===== src/rtl/mat_weight_loader.sv =====
// Weight-matrix load sequencer: walks num_rows row vectors out of data memory
// at base + r*stride and writes each one into the MatUnit weight port, one cycle later.
module mat_weight_loader #(
  parameter int WIDTH              = 16,
  parameter int DATA_MEM_ADDR_SIZE = 32,
  parameter int WIDTH_ADDR_SIZE    = $clog2(WIDTH),
  parameter int ELEM_W             = 32
) (
  input  logic                                 clock_i,
  input  logic                                 reset_i,
  input  logic                                 start_i,
  input  logic [DATA_MEM_ADDR_SIZE-1:0]        base_addr_i,
  input  logic [DATA_MEM_ADDR_SIZE-1:0]        stride_i,
  input  logic [WIDTH_ADDR_SIZE:0]             num_rows_i,
  input  logic                                 abort_i,
  output logic                                 busy_o,
  output logic                                 done_o,
  output logic [DATA_MEM_ADDR_SIZE-1:0]        data_mem_read_addr_o,
  input  logic [WIDTH-1:0][ELEM_W-1:0]         data_mem_data_out_i,
  output logic                                 unit_set_weight_o,
  output logic [WIDTH_ADDR_SIZE-1:0]           unit_set_weight_row_o,
  output logic [WIDTH-1:0][ELEM_W-1:0]         unit_data_in_o
);

  // state  | meaning
  // IDLE   | waiting for start
  // LOAD   | presenting address of row r, capturing its data
  // DRAIN  | final row's write goes out
  // DONE   | one-cycle done pulse
  localparam int CW = WIDTH_ADDR_SIZE + 1;
  localparam logic [1:0] S_IDLE  = 2'd0;
  localparam logic [1:0] S_LOAD  = 2'd1;
  localparam logic [1:0] S_DRAIN = 2'd2;
  localparam logic [1:0] S_DONE  = 2'd3;
  localparam logic [CW-1:0] WIDTH_C = CW'(WIDTH);

  logic [1:0]                      state_q, state_d;
  logic [CW-1:0]                   n_q, n_d;
  logic [CW-1:0]                   r_q, r_d;
  logic [DATA_MEM_ADDR_SIZE-1:0]   stride_q, stride_d;
  logic [DATA_MEM_ADDR_SIZE-1:0]   addr_q, addr_d;
  logic                            wr_valid_q, wr_valid_d;
  logic [WIDTH_ADDR_SIZE-1:0]      wr_row_q, wr_row_d;
  logic [WIDTH-1:0][ELEM_W-1:0]    row_q, row_d;
  logic [CW-1:0]                   n_clamp;
  logic                            last_row;

  assign n_clamp  = (num_rows_i > WIDTH_C) ? WIDTH_C : num_rows_i;
  assign last_row = (r_q == (n_q - CW'(1)));

  always_comb begin
    state_d    = state_q;
    n_d        = n_q;
    r_d        = r_q;
    stride_d   = stride_q;
    addr_d     = addr_q;
    wr_valid_d = 1'b0;
    wr_row_d   = wr_row_q;
    row_d      = row_q;
    case (state_q)
      S_IDLE: begin
        if (start_i) begin
          stride_d = stride_i;
          n_d      = n_clamp;
          r_d      = '0;
          if (n_clamp == '0) begin
            state_d = S_DONE;
          end else begin
            state_d = S_LOAD;
            addr_d  = base_addr_i;
          end
        end
      end
      S_LOAD: begin
        if (abort_i) begin
          state_d = S_IDLE;
        end else begin
          row_d      = data_mem_data_out_i;
          wr_row_d   = r_q[WIDTH_ADDR_SIZE-1:0];
          wr_valid_d = 1'b1;
          r_d        = r_q + CW'(1);
          // the address register stops on the last row so it holds outside LOAD
          if (last_row) begin
            state_d = S_DRAIN;
          end else begin
            addr_d = addr_q + stride_q;
          end
        end
      end
      S_DRAIN: state_d = abort_i ? S_IDLE : S_DONE;
      default: state_d = S_IDLE;
    endcase
  end

  always_ff @(posedge clock_i) begin
    if (reset_i) begin
      state_q    <= S_IDLE;
      n_q        <= '0;
      r_q        <= '0;
      stride_q   <= '0;
      addr_q     <= '0;
      wr_valid_q <= 1'b0;
      wr_row_q   <= '0;
      row_q      <= '0;
    end else begin
      state_q    <= state_d;
      n_q        <= n_d;
      r_q        <= r_d;
      stride_q   <= stride_d;
      addr_q     <= addr_d;
      wr_valid_q <= wr_valid_d;
      wr_row_q   <= wr_row_d;
      row_q      <= row_d;
    end
  end

  assign busy_o                = (state_q != S_IDLE);
  assign done_o                = (state_q == S_DONE);
  assign data_mem_read_addr_o  = addr_q;
  assign unit_set_weight_o     = wr_valid_q;
  assign unit_set_weight_row_o = wr_row_q;
  assign unit_data_in_o        = row_q;

endmodule


===== config.mk =====
export PLATFORM = asap7
export DESIGN_NAME = mat_weight_loader
export DESIGN_NICKNAME = d
export VERILOG_FILES = /design/src/rtl/mat_weight_loader.sv
export SDC_FILE = /design/constraint.sdc
export NUM_CORES = 1
export LEC_CHECK = 0
export BUFFER_PORTS_ARGS = -buffer_cell BUFx2_ASAP7_75t_R
export CAP_MARGIN = 0
export CORE_AREA = 0.5 0.5 37.9 38.1
export CORNER = BC
export CTS_CLUSTER_DIAMETER = 20
export DETAILED_ROUTE_END_ITERATION = 8
export DIE_AREA = 0 0 38.4 38.6
export GPL_ROUTABILITY_DRIVEN = 0
export MAX_ROUTING_LAYER = M5
export SLEW_MARGIN = 0
export SYNTH_ARGS = -nofsm -noshare
export SYNTH_HDL_FRONTEND = slang
export SYNTH_SLANG_ARGS = --single-unit

===== constraint.sdc =====
# times in ps, capacitances in fF
create_clock -name clock_i -period 480 [get_ports clock_i]
set_clock_uncertainty 10 [all_clocks]
set_input_delay 96 -clock clock_i [delete_from_list [all_inputs] [get_ports clock_i]]
set_output_delay 96 -clock clock_i [all_outputs]
set_load 0.5 [all_outputs]

* After elaboration in Yosys (flattened, before gate mapping)
Index checks and enable logic that the tools add are counted.
Cells by class: add/subtract/negate cells 3, order comparisons 1, eq/ne operators 9, muxes and demuxes 16, bitwise operators 2, reductions and logical operators 10
Operators with widths (number):
- $mux W32 | 4
- $pmux W32 S2 | 1
- $add A32 B32 Y32 | 1
- $mux W5 | 3
- $mux W2 | 5
- $pmux W5 S2 | 1
- $ne A2 B2 Y1 const B | 4
- $pmux W2 S3 | 1
- $reduce_and A2 Y1 | 3
- $add A5 B1 Y5 const B | 1
- $eq A5 B5 Y1 | 1
- $gt A5 B5 Y1 const B | 1
- $logic_not A5 Y1 | 1
- $reduce_and A5 Y1 | 1
- $sub A5 B1 Y5 const B | 1
- $eq A2 B2 Y1 const B | 2
- $reduce_bool A2 Y1 | 2
- $ne A3 B3 Y1 const B | 1
- $reduce_and A3 Y1 | 1
- $eq A2 B1 Y1 const B | 1
- $logic_not A2 Y1 | 1
- $not A1 Y1 | 2
- $reduce_or A2 Y1 | 1
- $mux W1 | 1
Word-level totals: bits in registers 593, output and inout bits 551, logic and storage cells 64

* Depth between registers and ports, before layout
Gate-level depths: netlist of run 1.
depth after elaboration 6, gate-level depth with buffers 11, gate-level depth less buffers 11

* Worst setup path after synthesis of run 1
No wires, ideal clock.
path type input-to-reg, start input num_rows_i[0], end register addr_q[20], in the netlist data_mem_read_addr_o[20], data arrival time 290.3 ps, data required time 462.7 ps, slack 172.4 ps, stages 9, path buffers 3, cell sequence OR4x1 > OR3x1 > OA21x2 > OAI21x1 > BUFx3 > BUFx2 > BUFx2 > AOI211x1 > OA21x2
Between the ends: word-level cells in the longest chain between the ends 5
Ends and longest elaborated chain:
- start: declaration | RTL line 14 | input logic [WIDTH_ADDR_SIZE:0] num_rows_i,
- $gt A5 B5 Y1 | RTL line 48 | assign n_clamp = (num_rows_i > WIDTH_C) ? WIDTH_C : num_rows_i;
- $mux W5 (*) | RTL line 48
- $logic_not A5 Y1 (*) | RTL line 66 | if (n_clamp == '0) begin
- $ne A2 B2 Y1 (no line) (*)
- $reduce_and A5 Y1 (no line) (*)
- end signal: assignment | RTL line 110 | addr_q <= addr_d;
- end: declaration | RTL line 41 | logic [DATA_MEM_ADDR_SIZE-1:0] addr_q, addr_d;
Mark *: on every way between the ends. The rest lies on a longest branch, timed or not. A chain may end at the register's enable or synchronous reset.

* Worst setup path in the final report of run 1
start register state_q[0], end register row_q, in the netlist unit_data_in_o[161]
Between the ends: word-level cells in the longest chain between the ends 2
Ends and longest elaborated chain:
- start: declaration | RTL line 37 | logic [1:0] state_q, state_d;
- start signal: assignment | RTL line 106 | state_q <= state_d;
- $eq A2 B1 Y1 | RTL line 60 | case (state_q)
- $reduce_and A2 Y1 (no line)
- end signal: assignment | RTL line 113 | row_q <= row_d;
- end: declaration | RTL line 44 | logic [WIDTH-1:0][ELEM_W-1:0] row_q, row_d;
Every way passes these cells.

==> results of run 1 <==
power by group through the flow:
stage | Sequential, W | Combinational, W | Clock [W]
floorplan | 0.00218 | 0.000624 | 0
detailed placement | 0.00221 | 0.000922 | 0
global route | 0.00215 | 0.000967 | 0.00155
global placement | 0.00221 | 0.000921 | 0
CTS | 0.00215 | 0.000927 | 0.00150
finish | 0.00215 | 0.000926 | 0.00149
metrics by stage:
stage	hold WS, ps	instance area [um^2]	total power [W]	util
after CTS	15.67	479.1	0.004578	0.3421
after detailed placement	35.38	464.2	0.003131	0.3314
after floorplan	33.14	384.3	0.002806	-
final	27.86	479.8	0.004558	0.3426
after global routing	18.85	479.8	0.004669	0.3426
after global placement	35.53	464.2	0.003130	0.3314
routing by layer:
| metal | GRT usage | up-vias | routed length [um] |
|---|---|---|---|
| M1 | - | 11713 | - |
| M2 | 0.2299 | 16604 | 5002 |
| M3 | 0.1855 | 2341 | 5578 |
| M4 | 0.05262 | 704 | 1835 |
| M5 | 0.03886 | 0 | 926 |
| M6 | - | 0 | 0 |
| M7 | - | - | 0 |
placed cells by master (no fill, tap or decap), types with 10 or more instances in the layout:
master / instances
AND3x1: 23
OA211x2: 578
OR3x1: 40
BUFx3: 32
NAND2x1: 73
DFFHQNx1: 593
OAI21x1: 17
BUFx16f: 33
NOR2x1: 23
OR2x2: 541
INVx1: 573
OA21x2: 29
OR4x1: 10
AND4x1: 27
BUFx2: 1138
XNOR2x2: 38
MAJx2: 25
AOI211x1: 25
AND2x2: 28
XOR2x2: 33
AO21x1: 31
worst paths after layout:
check | to | depth (start not counted) | from
setup reg to reg | unit_data_in_o[161] | 6 | state_q[0]
setup / recovery | unit_data_in_o[161] | 6 | state_q[0]
hold reg to reg | data_mem_read_addr_o[1] | 1 | data_mem_read_addr_o[1]
hold / removal | stride_q[11] | 2 | stride_i[11]
sequential cells by signal, summed over array words and instances (netlist names):
signal and cells:
r_q 5, data_mem_read_addr_o 32, unit_data_in_o 512, unit_set_weight_row_o 4
stride_q 32, n_q 5, state_q 2, unit_set_weight_o 1
critical path: cells and delay by family (launching register included):
kind	cells	cell delay, ps
AOI/OAI and AO/OA	1	68
DFF	1	53
buffers and inverters	3	70
and+or+nand+nor	2	45
cell families after synthesis:
| logic type | Yosys count | share of synthesized area |
|---|---|---|
| AOI/OAI and AO/OA | 710 | 0.2187 |
| adders and majority gates | 26 | 0.009067 |
| and+or+nand+nor | 786 | 0.1823 |
| DFF | 593 | 0.4499 |
| xor gates and xnor gates | 71 | 0.02963 |
| buffers and inverters | 805 | 0.1104 |
cell type report:
class | count | area [um^2]
tap | 348 | 10.15
fill | 6592 | 920.6
clock buffer | 47 | 12.20
multi-input combinational | 1593 | 169.1
inverter | 574 | 25.14
sequential | 593 | 172.9
timing repair buffer | 1178 | 87.49
clock inverter | 15 | 2.785
==> flow_summary.toml, run 1 <==
[synthesis]
syn_avg_cell_area_um2 = 0.1285
synthCells = 2991
yosysSeqAreaShare = 0.4499
yosys.area.top_type = "DFFHQNx1"
async_flop_share = 0
syn_area_um2 = 384.3
synth_top_cell_area_share = 0.4499
ys.warnings.count = 1
ys_ff_latch = 593
yosysMostFrequentCell = "DFFHQNx1"
yosys-top-cells-area = "DFFHQNx1 (45%), OA211x2 (18%), OR2x2 (12%), INVx1 (6.5%), BUFx2 (4.1%)"
synth_flop_cell = "DFFHQNx1"
synth.distinct_cells = 39
synthTopCellsByCount = "DFFHQNx1 (593), OA211x2 (578), INVx1 (574), OR2x2 (541), BUFx2 (215)"
syn_nets = 3577

[sta]
period_needed_ps = 356.0
setup_tns_ps = 0
fmax_mhz = 2809
drv_slew = 0
fin_ws_ps = 124.0
setup_viol = 0
tightest_slew_ps = 309.5
timing.slew.headroom = 0.03297
min_period_over_period = 0.7417
rsz0062_at_grt = "false"
hold_viol = 0

[cts]
clock_latency_ps = 75
cts_made_buffers = 35
clk_pin_slew_ps = 15
cts_max_level = 2
cts.sinks = 593
cts-resized-gates = 0
cts-root-buf = "BUFx8"
postCtsSetupBuffers = 0
cts_tree = "built"
cts.path.max_buffers = 3
cts_hold_buf = 0

[die]
num_rows = 139
start_util = 0.2744
die-area_mm2 = 0.001482
fp.dieW_um = 38.40
core_mm2 = 0.001400
die_h_um = 38.60
ioPinCount = 1136

[power_and_ir_drop]
vdd_ir_drop_max_mv = 5.843
comb_power_share = 0.203
p_switching_w = 0.001237
seq_power_share = 0.471
leakage_nw = 334.9
p_int_w = 0.003321
p_per_area_mw_per_mm2 = 9501
power_frac_clock = 0.326
switching_share = 0.2714

[placed_design]
portBuffers = 1135
dp_slack_ps = 120.2
dp.cells = 4284
hpwl_mm = 10.41

[layout]
diodes = 0
nets = 4561
drive_gt1_frac = 0.6318
areaGrowthSynthToFinish_pct = 24.84
layoutNonFillerInstCount = 4348

[setup_path]
path_class = "flip-flop to flip-flop"
worstPathRequired_ps = 540
rrSetupSlack_ps = 124
worstPathArrival_ps = 416
start_kind = "flip-flop"
critPathMaxStageDelay_ps = 68
path_cells = "INVx1 -> NAND2x1 -> NOR2x2 -> BUFx3 -> BUFx6f -> OA211x2"
endpoint_kind = "flip-flop"
worstPathMaxFanout = 104
cp_slowest_cell = "OA211x2"

[drt]
first_iter_violations = 659
drc_errors = 0
num_vias = 31362
dr.pass1.iters = 6
ant_nets = 0
wl_per_cell_um = 3.069
wl_mm = 13.34
via_per_inst = 7.213

[outcome]
status = "completed"

[global_routing]
grt_pass1_wl_mm = 18.35
track_usage = 0.1332
grt_pass1_vias = 27545
grt_max_degree = 159
grt_overflow = 0

[run]
cap_violations = 0

[min_path]
hold_path_class = "input port to flip-flop"
Power figures use the tool's default switching activity.
==> run 2: changes to the inputs <==
- ABC_AREA: unset -> 1
- CORE_AREA: 0.5 0.5 37.9 38.1 -> 0.5 0.5 38 38.2
- DIE_AREA: 0 0 38.4 38.6 -> 0 0 38.5 38.7
- clock period: 480 -> 370 ps (I/O delays scaled with it)
==> run 2 against run 1 <==
Synthesized cell count is 2.1% higher. Wire length is 4.4% lower. Largest cell class unchanged. Sequential power is 35% higher.
==> flow_summary.toml, run 2 <==
[synthesis]
syn_avg_cell_area_um2 = 0.1266
syn_nets = 3641
yosys.area.top_type = "DFFHQNx1"
yosysSeqAreaShare = 0.4470
yosys-top-cells-area = "DFFHQNx1 (45%), OA21x2 (28%), INVx1 (6.7%), BUFx2 (3.9%), AOI21x1 (3.4%)"
ys.warnings.count = 1
yosysMostFrequentCell = "OA21x2"
synth_top_cell_area_share = 0.4470
async_flop_share = 0
synth.distinct_cells = 30
synth_flop_cell = "DFFHQNx1"
ys_ff_latch = 593
synthCells = 3055
syn_area_um2 = 386.9
synthTopCellsByCount = "OA21x2 (1072), INVx1 (597), DFFHQNx1 (593), BUFx2 (208), NOR2x1 (118)"

[cts]
postCtsSetupBuffers = 0
cts_hold_buf = 551
cts.path.max_buffers = 3
cts_max_level = 2
cts-root-buf = "BUFx8"
clk_pin_slew_ps = 17
clock_latency_ps = 77
cts-resized-gates = 0
cts_made_buffers = 35
cts_tree = "built"
cts.sinks = 593

[run]
cap_violations = 0

[drt]
wl_mm = 12.75
drc_errors = 0
wl_per_cell_um = 2.549
dr.pass1.iters = 4
first_iter_violations = 510
via_per_inst = 6.717
num_vias = 33592
ant_nets = 0

[setup_path]
critPathLaunch = "state_q[1]"
reg2regPathDepth = 8
worstPathMaxFanout = 93
r2r-start = "state_q[1]"
rr_endpoint = "unit_data_in_o[122]"
start_kind = "flip-flop"
worstPathArrival_ps = 357
worstSetupEndpoint = "unit_data_in_o[122]"
path_class = "flip-flop to flip-flop"
worstPathRequired_ps = 424
rrSetupSlack_ps = 66
endpoint_kind = "flip-flop"

[sta]
rsz0062_at_grt = "false"
timing.slew.headroom = 0.3459
tightest_slew_ps = 209.3
min_period_over_period = 0.8203
whs_ps = 6.429
drv_slew = 0
hold_viol = 0
fmax_mhz = 3295
setup_viol = 0
period_needed_ps = 303.5
setup_tns_ps = 0

[global_routing]
grt_pass1_wl_mm = 18.26
grt_max_degree = 94
track_usage = 0.1276
grt_overflow = 0
grt_pass1_vias = 30798

[power_and_ir_drop]
vdd_ir_drop_max_mv = 9.215
p_per_area_mw_per_mm2 = 12940
leakage_nw = 347.6

[placed_design]
portBuffers = 1135
dp.cells = 4380
hpwl_mm = 9.823

[outcome]
status = "completed"

[min_path]
hold_path_class = "input port to flip-flop"

[layout]
fin_util = 0.3750
areaGrowthSynthToFinish_pct = 36.13
diodes = 0
final_common_cell = "BUFx2"
largest_reg_flops = 512
nets = 5213
layoutNonFillerInstCount = 5001
drive_gt1_frac = 0.6392
final_cell_mix = "BUFx2 (1697), OA21x2 (1072), INVx1 (594)"

[die]
start_util = 0.2755
num_rows = 139
die-area_mm2 = 0.001490
ioPinCount = 1136
core_mm2 = 0.001404
die_h_um = 38.70
fp.dieW_um = 38.50
==> run 2: logic make-up after synthesis <==
logic type      Yosys count  share of synthesized area
compound gates         1323                     0.3577
xor+xnor                 57                    0.02367
fa+ha+maj                 1                  0.0005276
buf+inv                 815                     0.1091
flops                   593                     0.4470
simple gates            266                    0.06207
==> run 2: layout make-up <==
type                            instances  area (um^2)
Multi-Input combinational cell       1647        171.8
Inverter                              600        26.38
Timing Repair Buffer                 1750        129.5
Sequential cell                       593        172.9
Tap cell                              348        10.15
Clock inverter                         11        2.041
Fill cell                            6692        877.8
Clock buffer                           52        13.97
==> run 2: how the worst min path moves through the flow <==
stage	from	endpoint	slack, ps	cells after the start
after floorplan	unit_set_weight_row_o[1]	unit_set_weight_row_o[1]	25	1
after global routing	data_mem_data_out_i[511]	unit_data_in_o[511]	0.1	3
after CTS	data_mem_data_out_i[419]	unit_data_in_o[419]	0.05	3
after detailed placement	unit_set_weight_row_o[1]	unit_set_weight_row_o[1]	27	1
after global placement	unit_set_weight_row_o[1]	unit_set_weight_row_o[1]	26	1
final	data_mem_data_out_i[160]	unit_data_in_o[160]	6	2
==> run 2: through the flow <==
step,cell area [um^2],setup slack [ps],power [W]
after global placement,470.0,67.73,0.004694
after detailed placement,470.0,65.20,0.004695
after CTS,526.2,79.22,0.006844
after global routing,526.7,57.49,0.006995
after floorplan,386.9,127.9,0.004180
final,526.7,66.49,0.006814
==> run 2: power by group <==
group | switching [W] | internal (W)
clock | 0.000959 | 0.00109
combinational | 0.000843 | 0.00101
sequential | 0.000119 | 0.00279
total | 0.00192 | 0.00489
==> run 2: critical path, cell delays in order, from the launching register on <==
cell and delay [ps]:
DFFHQNx1 51, INVx2 11, NOR2x2 10, INVx2 9
NOR2x2 18, BUFx3 31, BUFx6f 30, OA21x2 38
OA21x2 16
==> run 2: per-layer routing <==
metal | wire (um) | global-route usage
M7 | 0 | -
M6 | 0 | -
M5 | 761 | 0.03093
M4 | 1694 | 0.04261
M3 | 5663 | 0.1879
M2 | 4631 | 0.2204
==> run 3: changes to the inputs <==
- clock period: 370 -> 250 ps (I/O delays scaled with it)
==> run 3 against run 2 <==
Sequential share of layout area shrank 4.9 points. Critical path type unchanged. Maximum frequency increased by 21%. Clock power grew 49%. Largest cell class is now buffers. Flip-flop and latch count stayed put. Register-to-register slack got worse by 66 ps. Critical endpoint is now data_mem_read_addr_o[17]. Via count rose by 18%. Wire length rose by 11%.
==> flow_summary.toml, run 3 (synthesis gave the netlist of run 2 again) <==
[die]
ioPinCount = 1136
die-area_mm2 = 0.001490
core_mm2 = 0.001404
start_util = 0.2755
fp.dieW_um = 38.50
die_h_um = 38.70
num_rows = 139

[setup_path]
rr_endpoint = "data_mem_read_addr_o[17]"
endpoint_kind = "flip-flop"
worstPathRequired_ps = 297
critPathMaxStageDelay_ps = 45
critPathLaunch = "n_q[1]"
rrSetupSlack_ps = 0.07
path_class = "flip-flop to flip-flop"
worstPathArrival_ps = 297
worstPathMaxFanout = 5
r2r-start = "n_q[1]"
path_cells = "AND3x4 -> NAND2x2 -> XOR2x2 -> NOR2x1 -> NAND2x1 -> OAI21x1 -> BUFx6f -> BUFx6f -> NOR2x1 -> OAI21x1 -> AOI21x1"
worstSetupEndpoint = "data_mem_read_addr_o[17]"
reg2regPathDepth = 11
cp_slowest_cell = "DFFHQNx1"
start_kind = "flip-flop"

[drt]
dr.pass1.iters = 4
wl_m2_mm = 4.869
wl_mm = 14.12
dr_wl_m4_mm = 1.923
wl_m3_mm = 6.525
drc_errors = 0
wl_per_cell_um = 2.274
via_per_inst = 6.379
ant_nets = 0
first_iter_violations = 585
num_vias = 39595

[power_and_ir_drop]
p_per_area_mw_per_mm2 = 17320
leakage_nw = 414.0
vdd_ir_drop_max_mv = 12.25

[placed_design]
hpwl_mm = 10.20
dp.cells = 4456
portBuffers = 1135
placed_area_um2 = 478.0

[run]
cap_violations = 0

[global_routing]
grt_pass1_vias = 32553
grt_pass1_wl_mm = 19.05
track_usage = 0.1337
grt_overflow = 0
grt_max_degree = 62

[sta]
whs_ps = 6.290
tightest_slew_ps = 130.2
setup_viol = 0
timing.slew.headroom = 0.5933
period_needed_ps = 249.9
fmax_mhz = 4001
rsz0062_at_grt = "true"
drv_slew = 0
setup_tns_ps = 0
min_period_over_period = 0.9997
hold_viol = 0

[cts]
cts.sinks = 593
clk_pin_slew_ps = 15
cts-root-buf = "BUFx8"
cts_max_level = 2
cts.path.max_buffers = 3
clock_latency_ps = 76
cts_made_buffers = 34
cts_tree = "built"

[layout]
layoutNonFillerInstCount = 6207
final_common_cell = "BUFx2"
areaGrowthSynthToFinish_pct = 59.86
nets = 6419
final_area_um2 = 618.5
fin_util = 0.4404
diodes = 0
drive_gt1_frac = 0.7155
final_cell_mix = "BUFx2 (2818), OA21x2 (1072), INVx1 (593)"
largest_reg_flops = 512

[outcome]
status = "completed"

[min_path]
hold_path_class = "input port to flip-flop"
min-delay-start = "data_mem_data_out_i[327]"
## run 3: repair_timing
| item | in CTS | in global routing |
|---|---|---|
| resized for setup | 9 | 24 |
| cloned | 2 | 0 |
| setup buffers | 3 | 10 |
| setup endpoints to repair | 11 | 220 |
| endpoints found under the hold margin | 584 | 344 |
| hold buffers | 906 | 770 |
| pin swaps | 2 | 16 |
## run 3: worst max-delay path, delay by kind of cell, from the launching register on
kind	cells	cell delay, ps
flip-flops	1	45
buffers and inverters	2	38
AND/OR/NAND/NOR	5	70
AO/OA/AOI/OAI	3	35
XOR/XNOR	1	25
## run 3: per-layer routing
| layer | vias up | part of all wire | track usage |
|---|---|---|---|
| M2 | 20714 | 0.34 | 0.2228 |
| M7 | - | 0 | - |
| M6 | 0 | 0 | - |
| M1 | 15291 | - | - |
| M4 | 726 | 0.14 | 0.05050 |
| M5 | 0 | 0.056 | 0.03662 |
| M3 | 2864 | 0.46 | 0.1959 |
## run 3: worst min-delay path by stage
stage                               end  cells past startpoint  slack, ps
6_report            unit_data_in_o[327]                      4          6
5_1_grt             unit_data_in_o[327]                      4      -0.05
4_1_cts             unit_data_in_o[439]                      2        -31
3_5_place_dp   unit_set_weight_row_o[1]                      1         27
3_3_place_gp   unit_set_weight_row_o[1]                      1         26
2_1_floorplan  unit_set_weight_row_o[1]                      1         25
## run 3: per-stage QoR
step | worst slack, ps | power, W
6_report | 0.07094 | 0.01071
3_3_place_gp | 6.705 | 0.007033
2_1_floorplan | 13.15 | 0.006186
4_1_cts | -1.902 | 0.01038
5_1_grt | -6.300 | 0.01097
3_5_place_dp | 4.291 | 0.007033
## run 3: cell type report
| type | instances | area, um^2 |
|---|---|---|
| Clock buffer | 56 | 14.51 |
| Clock inverter | 6 | 1.239 |
| Fill cell | 6497 | 786.0 |
| Inverter | 600 | 26.43 |
| Multi-Input combinational cell | 1647 | 172.4 |
| Sequential cell | 593 | 172.9 |
| Tap cell | 348 | 10.15 |
| Timing Repair Buffer | 2957 | 220.8 |
## run 3: where the power goes
group	internal [W]	switching [W]	leakage, nW
sequential	0.00413	0.000149	96.8
clock	0.00165	0.00140	15.0
combinational	0.00193	0.00145	302
total	0.00772	0.00299	414
